<file path="src/rtl/nw_alignment_decoder.sv">
// Turns the Needleman-Wunsch traceback coordinate stream into alignment columns.
// Classifies each step as match/mismatch/gap, emits over valid/ready and counts by type.
module nw_alignment_decoder #(
    parameter int LENGTH      = 10,
    parameter int CWIDTH      = 2,
    parameter int CORD_LENGTH = 8,
    parameter int BYTE_SIZE   = 2 * CORD_LENGTH,
    parameter int COUNT_WIDTH = CORD_LENGTH + 1
) (
    input  logic                     clk,
    input  logic                     reset,
    input  logic [LENGTH*CWIDTH-1:0] s1,
    input  logic [LENGTH*CWIDTH-1:0] s2,
    input  logic                     in_valid,
    input  logic [BYTE_SIZE-1:0]     in_data,
    output logic                     in_ready,
    output logic                     out_valid,
    input  logic                     out_ready,
    output logic [1:0]               out_op,
    output logic [CWIDTH-1:0]        out_c1,
    output logic [CWIDTH-1:0]        out_c2,
    output logic                     out_last,
    output logic [COUNT_WIDTH-1:0]   match_count,
    output logic [COUNT_WIDTH-1:0]   mismatch_count,
    output logic [COUNT_WIDTH-1:0]   gap_count,
    output logic                     done,
    output logic                     error,
    input  logic                     start
);

    localparam logic [2:0] StIdle  = 3'd0;
    localparam logic [2:0] StRun   = 3'd1;
    localparam logic [2:0] StEmit  = 3'd2;
    localparam logic [2:0] StDone  = 3'd3;
    localparam logic [2:0] StError = 3'd4;

    localparam logic [1:0] OpMatch    = 2'b00;
    localparam logic [1:0] OpMismatch = 2'b01;
    localparam logic [1:0] OpGapS1    = 2'b10;
    localparam logic [1:0] OpGapS2    = 2'b11;

    localparam logic [CORD_LENGTH-1:0] LastIdx = CORD_LENGTH'(LENGTH - 1);

    logic [2:0]             state_q, state_d;
    logic [CORD_LENGTH-1:0] prev_x_q, prev_x_d, prev_y_q, prev_y_d;
    logic                   out_valid_q, out_valid_d, out_last_q, out_last_d;
    logic [1:0]             out_op_q, out_op_d;
    logic [CWIDTH-1:0]      out_c1_q, out_c1_d, out_c2_q, out_c2_d;
    logic [COUNT_WIDTH-1:0] match_q, match_d, mismatch_q, mismatch_d, gap_q, gap_d;
    logic                   done_q, done_d, error_q, error_d;

    logic [CORD_LENGTH-1:0] xn, yn;
    logic                   x_dec, y_dec, step_diag, step_gs1, step_gs2, step_ok;
    logic                   prev_zero, in_hs, out_hs;
    logic [CWIDTH-1:0]      c1_prev, c2_prev, c1_zero, c2_zero;
    logic [1:0]             step_op, zero_op;
    logic [CWIDTH-1:0]      step_c1, step_c2;

    function automatic logic [CWIDTH-1:0] char_at(input logic [LENGTH*CWIDTH-1:0] str,
                                                  input logic [CORD_LENGTH-1:0]   idx);
        char_at = '0;
        for (int i = 0; i < LENGTH; i++) begin
            if (idx == CORD_LENGTH'(i)) char_at = str[(LENGTH-1-i)*CWIDTH +: CWIDTH];
        end
    endfunction

    always_comb begin
        xn        = in_data[CORD_LENGTH +: CORD_LENGTH];
        yn        = in_data[0 +: CORD_LENGTH];
        // Non-zero guards reject underflow through the decrement.
        x_dec     = (prev_x_q != '0) && (xn == prev_x_q - 1'b1);
        y_dec     = (prev_y_q != '0) && (yn == prev_y_q - 1'b1);
        step_diag = x_dec && y_dec;
        step_gs2  = (xn == prev_x_q) && y_dec;
        step_gs1  = x_dec && (yn == prev_y_q);
        step_ok   = step_diag || step_gs1 || step_gs2;
        prev_zero = (prev_x_q == '0) && (prev_y_q == '0);

        c1_prev = char_at(s1, prev_y_q);
        c2_prev = char_at(s2, prev_x_q);
        c1_zero = s1[(LENGTH-1)*CWIDTH +: CWIDTH];
        c2_zero = s2[(LENGTH-1)*CWIDTH +: CWIDTH];
        zero_op = (c1_zero == c2_zero) ? OpMatch : OpMismatch;

        if (step_diag)     step_op = (c1_prev == c2_prev) ? OpMatch : OpMismatch;
        else if (step_gs2) step_op = OpGapS2;
        else               step_op = OpGapS1;
        step_c1 = step_gs1 ? '0 : c1_prev;
        step_c2 = step_gs2 ? '0 : c2_prev;
    end

    always_comb begin
        case (state_q)
            StIdle, StRun, StError: in_ready = reset;
            StEmit:                 in_ready = reset && out_ready && !prev_zero;
            default:                in_ready = 1'b0;
        endcase
    end

    assign in_hs  = in_valid && in_ready;
    assign out_hs = out_valid_q && out_ready;

    always_comb begin
        state_d     = state_q;
        prev_x_d    = prev_x_q;
        prev_y_d    = prev_y_q;
        out_valid_d = out_valid_q;
        out_op_d    = out_op_q;
        out_c1_d    = out_c1_q;
        out_c2_d    = out_c2_q;
        out_last_d  = out_last_q;
        done_d      = done_q;
        error_d     = error_q;
        match_d     = match_q;
        mismatch_d  = mismatch_q;
        gap_d       = gap_q;

        if (out_hs) begin
            case (out_op_q)
                OpMatch:    match_d    = match_q + COUNT_WIDTH'(1);
                OpMismatch: mismatch_d = mismatch_q + COUNT_WIDTH'(1);
                default:    gap_d      = gap_q + COUNT_WIDTH'(1);
            endcase
        end

        case (state_q)
            StIdle: begin
                if (in_hs) begin
                    if (xn == LastIdx && yn == LastIdx) begin
                        prev_x_d = xn;
                        prev_y_d = yn;
                        state_d  = StRun;
                    end else begin
                        state_d = StError;
                        error_d = 1'b1;
                    end
                end
            end
            StRun, StEmit: begin
                if (in_hs) begin
                    if (step_ok) begin
                        prev_x_d    = xn;
                        prev_y_d    = yn;
                        out_valid_d = 1'b1;
                        out_op_d    = step_op;
                        out_c1_d    = step_c1;
                        out_c2_d    = step_c2;
                        out_last_d  = 1'b0;
                        state_d     = StEmit;
                    end else begin
                        out_valid_d = 1'b0;
                        state_d     = StError;
                        error_d     = 1'b1;
                    end
                end else if (out_hs) begin
                    if (!prev_zero) begin
                        out_valid_d = 1'b0;
                        state_d     = StRun;
                    end else if (!out_last_q) begin
                        // The (0,0) cell itself still owes one diagonal column.
                        out_op_d   = zero_op;
                        out_c1_d   = c1_zero;
                        out_c2_d   = c2_zero;
                        out_last_d = 1'b1;
                    end else begin
                        out_valid_d = 1'b0;
                        state_d     = StDone;
                        done_d      = 1'b1;
                    end
                end
            end
            StDone, StError: begin
                if (start) begin
                    state_d    = StIdle;
                    done_d     = 1'b0;
                    error_d    = 1'b0;
                    match_d    = '0;
                    mismatch_d = '0;
                    gap_d      = '0;
                end
            end
            default: state_d = StIdle;
        endcase
    end

    always_ff @(posedge clk or negedge reset) begin
        if (!reset) begin
            state_q     <= StIdle;
            prev_x_q    <= '0;
            prev_y_q    <= '0;
            out_valid_q <= 1'b0;
            out_op_q    <= '0;
            out_c1_q    <= '0;
            out_c2_q    <= '0;
            out_last_q  <= 1'b0;
            match_q     <= '0;
            mismatch_q  <= '0;
            gap_q       <= '0;
            done_q      <= 1'b0;
            error_q     <= 1'b0;
        end else begin
            state_q     <= state_d;
            prev_x_q    <= prev_x_d;
            prev_y_q    <= prev_y_d;
            out_valid_q <= out_valid_d;
            out_op_q    <= out_op_d;
            out_c1_q    <= out_c1_d;
            out_c2_q    <= out_c2_d;
            out_last_q  <= out_last_d;
            match_q     <= match_d;
            mismatch_q  <= mismatch_d;
            gap_q       <= gap_d;
            done_q      <= done_d;
            error_q     <= error_d;
        end
    end

    assign out_valid      = out_valid_q;
    assign out_op         = out_op_q;
    assign out_c1         = out_c1_q;
    assign out_c2         = out_c2_q;
    assign out_last       = out_last_q;
    assign match_count    = match_q;
    assign mismatch_count = mismatch_q;
    assign gap_count      = gap_q;
    assign done           = done_q;
    assign error          = error_q;

endmodule
</file>
<file path="config.mk">
export PLATFORM = asap7
export DESIGN_NAME = nw_alignment_decoder
export DESIGN_NICKNAME = d
export VERILOG_FILES = /design/src/rtl/nw_alignment_decoder.sv
export SDC_FILE = /design/constraint.sdc
export NUM_CORES = 1
export LEC_CHECK = 0
export ABC_AREA = 1
export BUFFER_PORTS_ARGS = -buffer_cell BUFx2_ASAP7_75t_R
export CAP_MARGIN = 20
export CORE_MARGIN = 1
export CORE_UTILIZATION = 45
export CORNER = TC
export CTS_CLUSTER_DIAMETER = 8
export DETAILED_ROUTE_END_ITERATION = 12
export GPL_ROUTABILITY_DRIVEN = 0
export PLACE_DENSITY = 0.68
export SLEW_MARGIN = 10
export SYNTH_ARGS = -nofsm -noshare
export SYNTH_HDL_FRONTEND = slang
export SYNTH_SLANG_ARGS = --single-unit
</file>
<file path="constraint.sdc">
# times in ps, capacitances in fF
create_clock -name clk -period 760 [get_ports clk]
set_clock_uncertainty 20 [all_clocks]
set_input_delay 114 -clock clk [delete_from_list [all_inputs] [get_ports clk]]
set_output_delay 114 -clock clk [all_outputs]
set_load 2 [all_outputs]
</file>
==> results of run 1 <==
==> layout by cell type (no fill, tap or decap), types with 7 or more instances in the layout <==
master        n
INVx1        98
BUFx2        98
NAND2x1      87
NOR2x1       56
DFFASRHQNx1  56
TIEHIx1      56
AND3x1       40
AOI21x1      34
OAI21x1      23
OA21x2       20
AO21x1       19
AND2x2       18
NAND3x1      18
XOR2x2       16
OR3x1        15
AND4x1        7
==> Yosys cell counts, drive strengths merged <==
| library cell | n |
|---|---|
| AND2 | 18 |
| AND3 | 40 |
| AND4 | 7 |
| AO21 | 19 |
| AO221 | 1 |
| AOI21 | 34 |
| AOI211 | 1 |
| AOI22 | 1 |
| BUF | 12 |
| DFFASRHQN | 56 |
| INV | 98 |
| NAND2 | 92 |
| NAND3 | 18 |
| NOR2 | 59 |
| NOR3 | 5 |
| OA21 | 20 |
| OA211 | 1 |
| OAI21 | 23 |
| OAI22 | 4 |
| OR2 | 4 |
| OR3 | 15 |
| OR4 | 5 |
| OR5 | 1 |
| TIEHI | 1 |
| XNOR2 | 5 |
| XOR2 | 16 |
==> cell type report <==
type | instances | area share, %
clock inverter | 3 | 0.680
tap | 88 | 3.24
multi-input combinational | 389 | 51.0
inverter | 98 | 5.40
sequential | 56 | 26.8
timing repair buffer | 100 | 9.23
clock buffer | 5 | 0.643
tie | 56 | 3.09
==> power by group through the flow <==
stage	Clock [mW]	Sequential [mW]	Combinational (mW)
after floorplan	0	0.107	0.185
after global placement	0	0.117	0.192
after detailed placement	0	0.118	0.193
after CTS	0.0491	0.115	0.193
after global routing	0.0514	0.117	0.203
final	0.0478	0.115	0.192
==> logic make-up (layout without fill, tap and decap cells) <==
group,Yosys count,in the layout,share of synthesized area [%]
compound gates,104,104,17.1
xor+xnor,21,21,5.01
buf+inv,110,206,8.30
flops,56,56,31.6
other cells,1,56,0.0650
simple gates,264,264,37.9
==> per-layer routing <==
metal | vias to the layer above | wire length [um]
M7 | - | 0
M6 | 0 | 0
M5 | 0 | 59
M4 | 58 | 105
M3 | 217 | 655
M2 | 2631 | 505
M1 | 2018 | -
==> worst max-delay path, cell delays in order, from the launching register on <==
cell         delay, ps
DFFASRHQNx1         87
NAND2x1             17
NOR2x1              64
NAND2x1             30
OR2x6               35
NAND2x1             12
AOI21x1             20
NAND2x2             37
AOI21x1             32
OAI21x1             78
BUFx3               66
NOR2x1              22
AOI21x1             15
==> registers in the layout, indices dropped and copies added, names as in the netlist <==
| signal | flops |
|---|---|
| done | 1 |
| error | 1 |
| gap_count | 9 |
| match_count | 9 |
| mismatch_count | 9 |
| out_c1 | 2 |
| out_c2 | 2 |
| out_last | 1 |
| out_op | 2 |
| out_valid | 1 |
| prev_x_q | 8 |
| prev_y_q | 8 |
| state_q | 3 |
==> path summary, 6_finish.rpt <==
| kind | start | end | slack (ps) | cells past startpoint |
|---|---|---|---|---|
| setup / recovery | prev_x_q[5] | prev_x_q[1] | 195 | 12 |
| hold / removal | error | error | 36 | 1 |
| setup reg to reg | prev_x_q[5] | prev_x_q[1] | 195 | 12 |
| hold reg to reg | error | error | 36 | 1 |
| max in group asynchronous | reset | prev_x_q[7] | 597 | 2 |
| min in group asynchronous | reset | gap_count[4] | 67 | 2 |
==> stage by stage <==
stage	total power [mW]	cell area (um^2)
finish	0.355	79.3
global route	0.371	79.3
CTS	0.358	79.3
detailed placement	0.311	78.3
global placement	0.309	78.3
floorplan	0.292	69.7
==> impl_metrics.csv, run 1 <==
group,metric,value,unit
run_status,outcome,"finished clean",
worst_setup_path,crit_path_end_kind,"flip-flop",
floorplan,ios,99,
detailed_routing,antenna_left,0,
sta,min_period,565,ps
final_layout,diodes,0,
final_layout,finalNonFillerCells,795,
detailed_routing,dr.pass1.iters,2,
sta,fin_setup_tns,0,ps
placed_design,placedCellCount,787,
worst_setup_path,start_kind,"flip-flop",
logic_synthesis,ys_seq_area_share,31.6,%
clocking,cts_tree,"built",
floorplan,die_w,14.2,um
power,peakVddDrop,0.00148,V
detailed_routing,wl_per_cell,1.67,um
clocking,path_clk_slew,34,ps
power,p_seq_share,32.4,%
placed_design,io_buffers,98,
placed_design,dp_hpwl,1.10,mm
clocking,cts_root_buffer,"BUFx4",
global_routing,grt_max_degree,57,
final_layout,postLayoutCoreUtil,54.9,%
logic_synthesis,synth_cells,556,
logic_synthesis,netlist_area,67.3,um^2
final_layout,nets,767,
clocking,cts_buffer_depth,2,
logic_synthesis,ys_types,32,
placed_design,place_ws,197,ps
final_layout,drive_gt1_share,25.5,%
floorplan,num_rows,44,
worst_setup_path,cp_max_fo,18,
worst_hold_path,worstHoldPathType,"flip-flop to flip-flop",
final_layout,synthToLayoutAreaGrowth,17.9,%
global_routing,grt_overflow,0,
floorplan,die_h,14.2,um
global_routing,grt.total_usage,8.36,%
worst_setup_path,required,787,ps
clocking,cts_buffers,5,
power,p_leak,59.2,nW
sta,setup_slack,195,ps
worst_setup_path,crit_type,"flip-flop to flip-flop",
flow_run,maxCapViolations,0,
logic_synthesis,ys.warnings.count,1,
logic_synthesis,synth.area.top_cells,"DFFASRHQNx1, NAND2x1, NOR2x1",
power,power_density,4470,nW/um^2
power,power_switching,0.174,mW
sta,hold_viol_final,0,
logic_synthesis,avgSynthCellArea,0.121,um^2
power,p_int,0.181,mW
floorplan,dieArea,202,um^2
sta,max_slew_margin,38.9,%
clocking,cts_resized,0,
detailed_routing,drc,0,
clocking,clock-sinks,56,
sta,timing.hold.ws,36.4,ps
power,combPwrFrac,54.1,%
final_layout,seq_area,21.2,um^2
global_routing,use_m4,2.35,%
sta,rsz0062_at_grt,"no",
clocking,hold_buffers,0,
logic_synthesis,synthDominantCellAreaShare,31.6,%
sta,finalSetupViolCount,0,
clocking,htree_levels,2,
final_layout,multi_input_area,40.4,um^2
global_routing,m3_usage,17.4,%
global_routing,grt_use_m2,18.2,%
sta,clock.fmax,1770,MHz
detailed_routing,routed_via_density,6.19,
power,swShare,49.1,%
final_layout,nFillCells,780,
sta,worstMarginPinSlew,195,ps
global_routing,busiest_layer,"M2",
clocking,post-cts-setup-buffers,0,
floorplan,core_area,144,um^2
detailed_routing,drt_iter0_drc,90,
worst_setup_path,crit_arrival,592,ps
detailed_routing,wl,1.32,mm
logic_synthesis,ys_seq_elements,56,
global_routing,grt_pass1_wl,2.18,mm
clocking,clk_latency,64,ps
sta,maxSlewViolCount,0,
global_routing,grt_pass1_vias,4892,
logic_synthesis,synth_area_leader_cell,"DFFASRHQNx1",
power,power_frac_clock,13.5,%
sta,period_share,74.4,%
detailed_routing,vias,4924,
floorplan,initial_core_util,46.6,%
Power figures use the tool's default switching activity.
==> inputs of run 2 (changes only) <==
ABC_AREA = 0   (was 1)
PLACE_DENSITY = 0.69   (was 0.68)
clock period = 584 ps   (was 760 ps; I/O delays follow)
==> run 2 against run 1 <==
Net effect: global-route usage grew 0.25 points; area after synthesis down 8.2%; total power is 98% higher; sequential power rose by 110%; highest routed layer unchanged; largest power group unchanged; fmax rose by 12%; synthesized cell count decreased by 13%; critical path depth shrank 4.
==> impl_metrics.csv, run 2 <==
group,metric,value,unit
final_layout,postLayoutCoreUtil,53.8,%
worst_setup_path,r2r_setup_slack,80,ps
global_routing,busiest_layer,"M2",
global_routing,grt_pass1_vias,4700,
sta,maxSlewViolCount,0,
sta,period_share,86.3,%
final_layout,seq_area,21.2,um^2
clocking,cts_tree,"built",
final_layout,drive_gt1_share,34.8,%
power,power_density,9620,nW/um^2
logic_synthesis,avgSynthCellArea,0.128,um^2
clocking,cts_root_buffer,"BUFx4",
clocking,clk_latency,62,ps
sta,fin_setup_tns,0,ps
final_layout,diodes,0,
detailed_routing,drc,0,
sta,clock.fmax,1980,MHz
sta,timing.hold.ws,30.1,ps
global_routing,grt.total_usage,8.61,%
detailed_routing,wl_per_cell,1.86,um
flow_run,maxCapViolations,0,
worst_setup_path,crit_path_end_kind,"flip-flop",
sta,setup_slack,80.2,ps
worst_setup_path,reg2regPathDepth,8,
logic_synthesis,ys_types,35,
clocking,cts_buffer_depth,2,
sta,worstMarginPinSlew,192,ps
global_routing,grt_pass1_wl,2.16,mm
clocking,cts_buffers,5,
floorplan,dieArea,188,um^2
placed_design,io_buffers,98,
final_layout,synthToLayoutAreaGrowth,18.0,%
placed_design,place_ws,87.9,ps
worst_setup_path,start_kind,"flip-flop",
floorplan,die_h,13.7,um
logic_synthesis,synthArstFlopShare,100,%
power,p_leak,52.7,nW
sta,hold_viol_final,0,
global_routing,grt_max_degree,58,
clocking,post-cts-setup-buffers,0,
worst_setup_path,crit_arrival,529,ps
worst_setup_path,crit_type,"flip-flop to flip-flop",
sta,finalSetupViolCount,0,
global_routing,grt_overflow,0,
final_layout,finalNonFillerCells,713,
placed_design,dp_hpwl,1.05,mm
final_layout,stdcell_area,72.9,um^2
logic_synthesis,synth.most_common_cell,"INVx1",
floorplan,core_area,135,um^2
sta,max_slew_margin,40.0,%
logic_synthesis,synth.area.top_cells,"DFFASRHQNx1, AND3x1, AO21x1",
logic_synthesis,yosys-top-cells-count,"INVx1, DFFASRHQNx1, AND3x1, AO21x1",
worst_setup_path,r2r_end,"out_op[0]",
floorplan,num_rows,43,
worst_setup_path,reg2reg_from,"prev_y_q[0]",
sta,rsz0062_at_grt,"no",
floorplan,ios,99,
final_layout,nets,687,
detailed_routing,drt_iter0_drc,149,
final_layout,layout_commonest_cell,"BUFx2",
clocking,clock-sinks,56,
clocking,path_clk_slew,32,ps
final_layout,layout_common_cells,"BUFx2, INVx1, DFFASRHQNx1, TIEHIx1, AND3x1",
worst_hold_path,min_from,"in_data[5]",
sta,min_period,504,ps
global_routing,use_m4,2.23,%
logic_synthesis,synthDominantCellAreaShare,34.4,%
clocking,htree_levels,2,
detailed_routing,vias,4940,
detailed_routing,antenna_left,0,
logic_synthesis,yosys_most_used_dff,"DFFASRHQNx1",
detailed_routing,dr.pass1.iters,4,
detailed_routing,routed_via_density,6.93,
logic_synthesis,ys_seq_area_share,34.4,%
final_layout,nFillCells,744,
worst_hold_path,worstHoldPathType,"input pin to flip-flop",
floorplan,initial_core_util,45.6,%
detailed_routing,wl,1.33,mm
logic_synthesis,synth_cells,484,
placed_design,postPlaceCellArea,72.1,um^2
global_routing,grt_use_m2,19.1,%
worst_hold_path,hold_path_end,"prev_y_q[5]",
worst_setup_path,cp_max_fo,14,
clocking,hold_buffers,0,
clocking,cts_resized,0,
logic_synthesis,netlist_area,61.7,um^2
logic_synthesis,synth_area_leader_cell,"DFFASRHQNx1",
worst_setup_path,required,609,ps
placed_design,placedCellCount,705,
run_status,outcome,"finished clean",
worst_hold_path,whs_path_depth,2,
logic_synthesis,ys_seq_elements,56,
power,total_power,0.701,mW
power,peakVddDrop,0.00258,V
global_routing,m3_usage,17.4,%
floorplan,die_w,13.7,um
final_layout,multi_input_area,35.8,um^2
logic_synthesis,ys.warnings.count,1,
==> run 2: changes by cell type after synthesis, moves of 11 or more <==
cell     change
AND2x2      +19
AND3x1      +12
AO21x1      +21
AOI21x1     -22
INVx1       -33
NAND2x1     -50
NAND3x1     -15
NOR2x1      -54
OAI21x1     -12
OR2x2       +11
==> run 2: where the power goes <==
group	internal [mW]	total [mW]	leakage, nW	switching, mW
Sequential	0.164	0.237	8.85	0.0726
Clock	0.0193	0.0582	0.895	0.0388
Combinational	0.205	0.406	42.9	0.201
==> run 2: layout make-up <==
cell class	instances	share of cell area [%]
multi-input combinational	343	49.2
sequential	56	29.1
timing repair buffer	99	9.92
inverter	65	3.90
tap	86	3.44
tie	56	3.36
clock buffer	6	0.800
clock inverter	2	0.260
==> run 2: worst max-delay path: stages, from the launching register on <==
cell,delay [ps]
DFFASRHQNx1,106
INVx1,64
XNOR2x2,48
OR4x1,43
OR4x1,48
AO21x2,35
AO21x1,51
NAND2x2,37
AO32x1,32
==> run 2: cells by family (layout without fill, tap and decap cells) <==
group / count (synthesis) / in the layout / synth area share [%]
buffers and inverters: 84 / 172 / 7.49
and+or+nand+nor: 204 / 204 / 31.0
other: 1 / 56 / 0.0709
DFF: 56 / 56 / 34.4
xor gates and xnor gates: 30 / 30 / 7.79
AOI/OAI and AO/OA: 109 / 109 / 19.3
==> run 2: how the worst max path moves through the flow <==
stage,start,endpoint,slack (ps),cells after the start
6_report,prev_y_q[0],out_op[0],80,8
5_1_grt,prev_x_q[0],prev_y_q[0],69,8
4_1_cts,prev_y_q[0],out_op[0],83,8
3_5_place_dp,prev_y_q[0],out_op[0],88,8
3_3_place_gp,prev_y_q[0],out_op[0],96,8
2_1_floorplan,in_data[10],prev_y_q[0],153,11
==> run 2: routing by layer <==
metal,wire length [um],up-vias
M1,-,1911
M2,486,2630
M3,666,338
M4,111,61
M5,61,0
M6,0,0
M7,0,-
==> inputs of run 3 (changes only) <==
RECOVER_POWER = 50   (was unset)
==> run 3 against run 2 <==
Net effect: cell area hardly changed; total power hardly changed; global-route usage stayed put; die area stayed put; utilization hardly changed; cell count stayed put; sequential share of layout area hardly changed; clock-buffer cell count stayed put; combinational power hardly changed; wire length stayed put; first-iteration DRC count stayed put; via count stayed put; critical endpoint unchanged; largest cell class unchanged; largest power group unchanged.
==> impl_metrics.csv, run 3 (synthesized netlist as in run 2, its figures left out) <==
group,metric,value,unit
detailed_routing,dr.pass1.iters,4,
clocking,clock-sinks,56,
worst_setup_path,critPathTopFamily,"simple AND/OR/NAND/NOR gates",
worst_setup_path,cpMaxStageDelayCell,"DFFASRHQNx1",
floorplan,initial_core_util,45.6,%
floorplan,dieArea,188,um^2
sta,worstMarginPinSlew,259,ps
final_layout,layout_commonest_cell,"BUFx2",
detailed_routing,routed_via_density,6.93,
worst_setup_path,path_common_cell,"OR4x1",
sta,rsz0062_at_grt,"no",
placed_design,io_buffers,98,
clocking,cts_buffers,5,
sta,finalSetupViolCount,0,
global_routing,grt_pass1_vias,4700,
worst_setup_path,required,609,ps
detailed_routing,drc,0,
floorplan,die_h,13.7,um
worst_setup_path,start_kind,"flip-flop",
clocking,htree_levels,2,
power,power_density,9630,nW/um^2
floorplan,die_w,13.7,um
detailed_routing,wl_per_cell,1.86,um
final_layout,synthToLayoutAreaGrowth,18.0,%
placed_design,dp_hpwl,1.05,mm
worst_setup_path,cp_max_fo,14,
worst_setup_path,cp.depth,8,
final_layout,diodes,0,
worst_setup_path,critPathMaxStageDelay,106,ps
global_routing,grt_pass1_wl,2.16,mm
worst_setup_path,crit_buf_inv,1,
floorplan,ios,99,
sta,fin_setup_tns,0,ps
detailed_routing,drt_iter0_drc,149,
worst_setup_path,crit_arrival,529,ps
clocking,cts_resized,0,
worst_setup_path,crit_chain,"INVx1, XNOR2x2, OR4x1, OR4x1, AO21x2, AO21x1, NAND2x2, AO32x1",
flow_run,maxCapViolations,0,
final_layout,drive_gt1_share,34.8,%
sta,maxSlewViolCount,0,
clocking,clk_latency,62,ps
floorplan,num_rows,43,
sta,max_slew_margin,19.1,%
final_layout,layout_common_cells,"BUFx2, INVx1, DFFASRHQNx1, TIEHIx1, AND3x1",
worst_setup_path,crit_type,"flip-flop to flip-flop",
run_status,outcome,"finished clean",
sta,clock.fmax,1980,MHz
clocking,cts_root_buffer,"BUFx4",
final_layout,nets,687,
global_routing,grt_max_degree,58,
detailed_routing,wl,1.33,mm
clocking,path_clk_slew,32,ps
sta,min_period,504,ps
worst_hold_path,worstHoldPathType,"input pin to flip-flop",
clocking,post-cts-setup-buffers,0,
sta,period_share,86.3,%
final_layout,postLayoutCoreUtil,53.8,%
power,peakVddDrop,0.00258,V
power,p_leak,52.6,nW
sta,hold_viol_final,0,
clocking,cts_buffer_depth,2,
final_layout,nFillCells,745,
detailed_routing,vias,4940,
global_routing,grt_overflow,0,
worst_hold_path,whs_path_depth,2,
clocking,cts_tree,"built",
clocking,hold_buffers,0,
detailed_routing,antenna_left,0,
global_routing,grt.total_usage,8.61,%
worst_setup_path,crit_path_end_kind,"flip-flop",
worst_setup_path,reg2regPathDepth,8,
floorplan,core_area,135,um^2
[run 3: changes by cell type in the layout (fill, tap and decap cells not counted)]
cell   delta
BUFx2     +1
BUFx3     -1
[run 3: final timing paths]
| path | startpoint | slack, ps | endpoint |
|---|---|---|---|
| min in group asynchronous | reset | 69 | gap_count[5] |
| max in group asynchronous | reset | 418 | prev_y_q[2] |
| worst max register to register | prev_y_q[0] | 80 | out_op[0] |
| worst min register to register | out_valid | 37 | out_valid |
| worst min-delay path | in_data[5] | 30 | prev_y_q[5] |
| worst max-delay path | prev_y_q[0] | 80 | out_op[0] |
[run 3: where the power goes]
part / internal (mW) / leakage (nW) / switching [mW] / total, mW
registers: 0.165 / 8.85 / 0.0726 / 0.237
clock network: 0.0193 / 0.895 / 0.0388 / 0.0582
logic: 0.205 / 42.9 / 0.201 / 0.406
total: 0.389 / 52.6 / 0.312 / 0.701
[run 3: final cells by class]
cell class                 count  area [um^2]  share of cell area (%)
tap                           86         2.51                    3.44
inverter                      65         2.84                    3.90
clock inverter                 2        0.190                   0.260
timing repair buffer          99         7.22                    9.91
clock buffer                   6        0.583                   0.800
sequential                    56         21.2                    29.1
tie                           56         2.45                    3.36
multi-input combinational    343         35.8                    49.2
[run 3: layer usage]
metal  track usage, %  vias up  wire length (um)
M2               19.1     2630               486
M4               2.23       61               111
M6                  0        0                 0
M7                  0        -                 0
M3               17.4      338               666
M5               3.28        0                61
M1                  -     1911                 -
[run 3: worst reg2reg max path, stage delays in order (launching register included)]
cell and delay [ps]:
DFFASRHQNx1 106, INVx1 65, XNOR2x2 49, OR4x1 43
OR4x1 49, AO21x2 35, AO21x1 52, NAND2x2 38
AO32x1 32
[run 3: per-stage QoR]
stage / total power, mW / std cells / setup WS (ps) / hold WS, ps / area (um^2)
3_3_place_gp: 0.640 / 705 / 95.8 / 37.3 / 72.1
2_1_floorplan: 0.581 / 539 / 153 / 34.9 / 64.1
3_5_place_dp: 0.646 / 705 / 87.9 / 38.5 / 72.1
5_1_grt: 0.731 / 713 / 68.9 / 26.3 / 72.9
6_report: 0.701 / 713 / 80.2 / 30.1 / 72.9
4_1_cts: 0.702 / 713 / 82.9 / 28.5 / 72.9
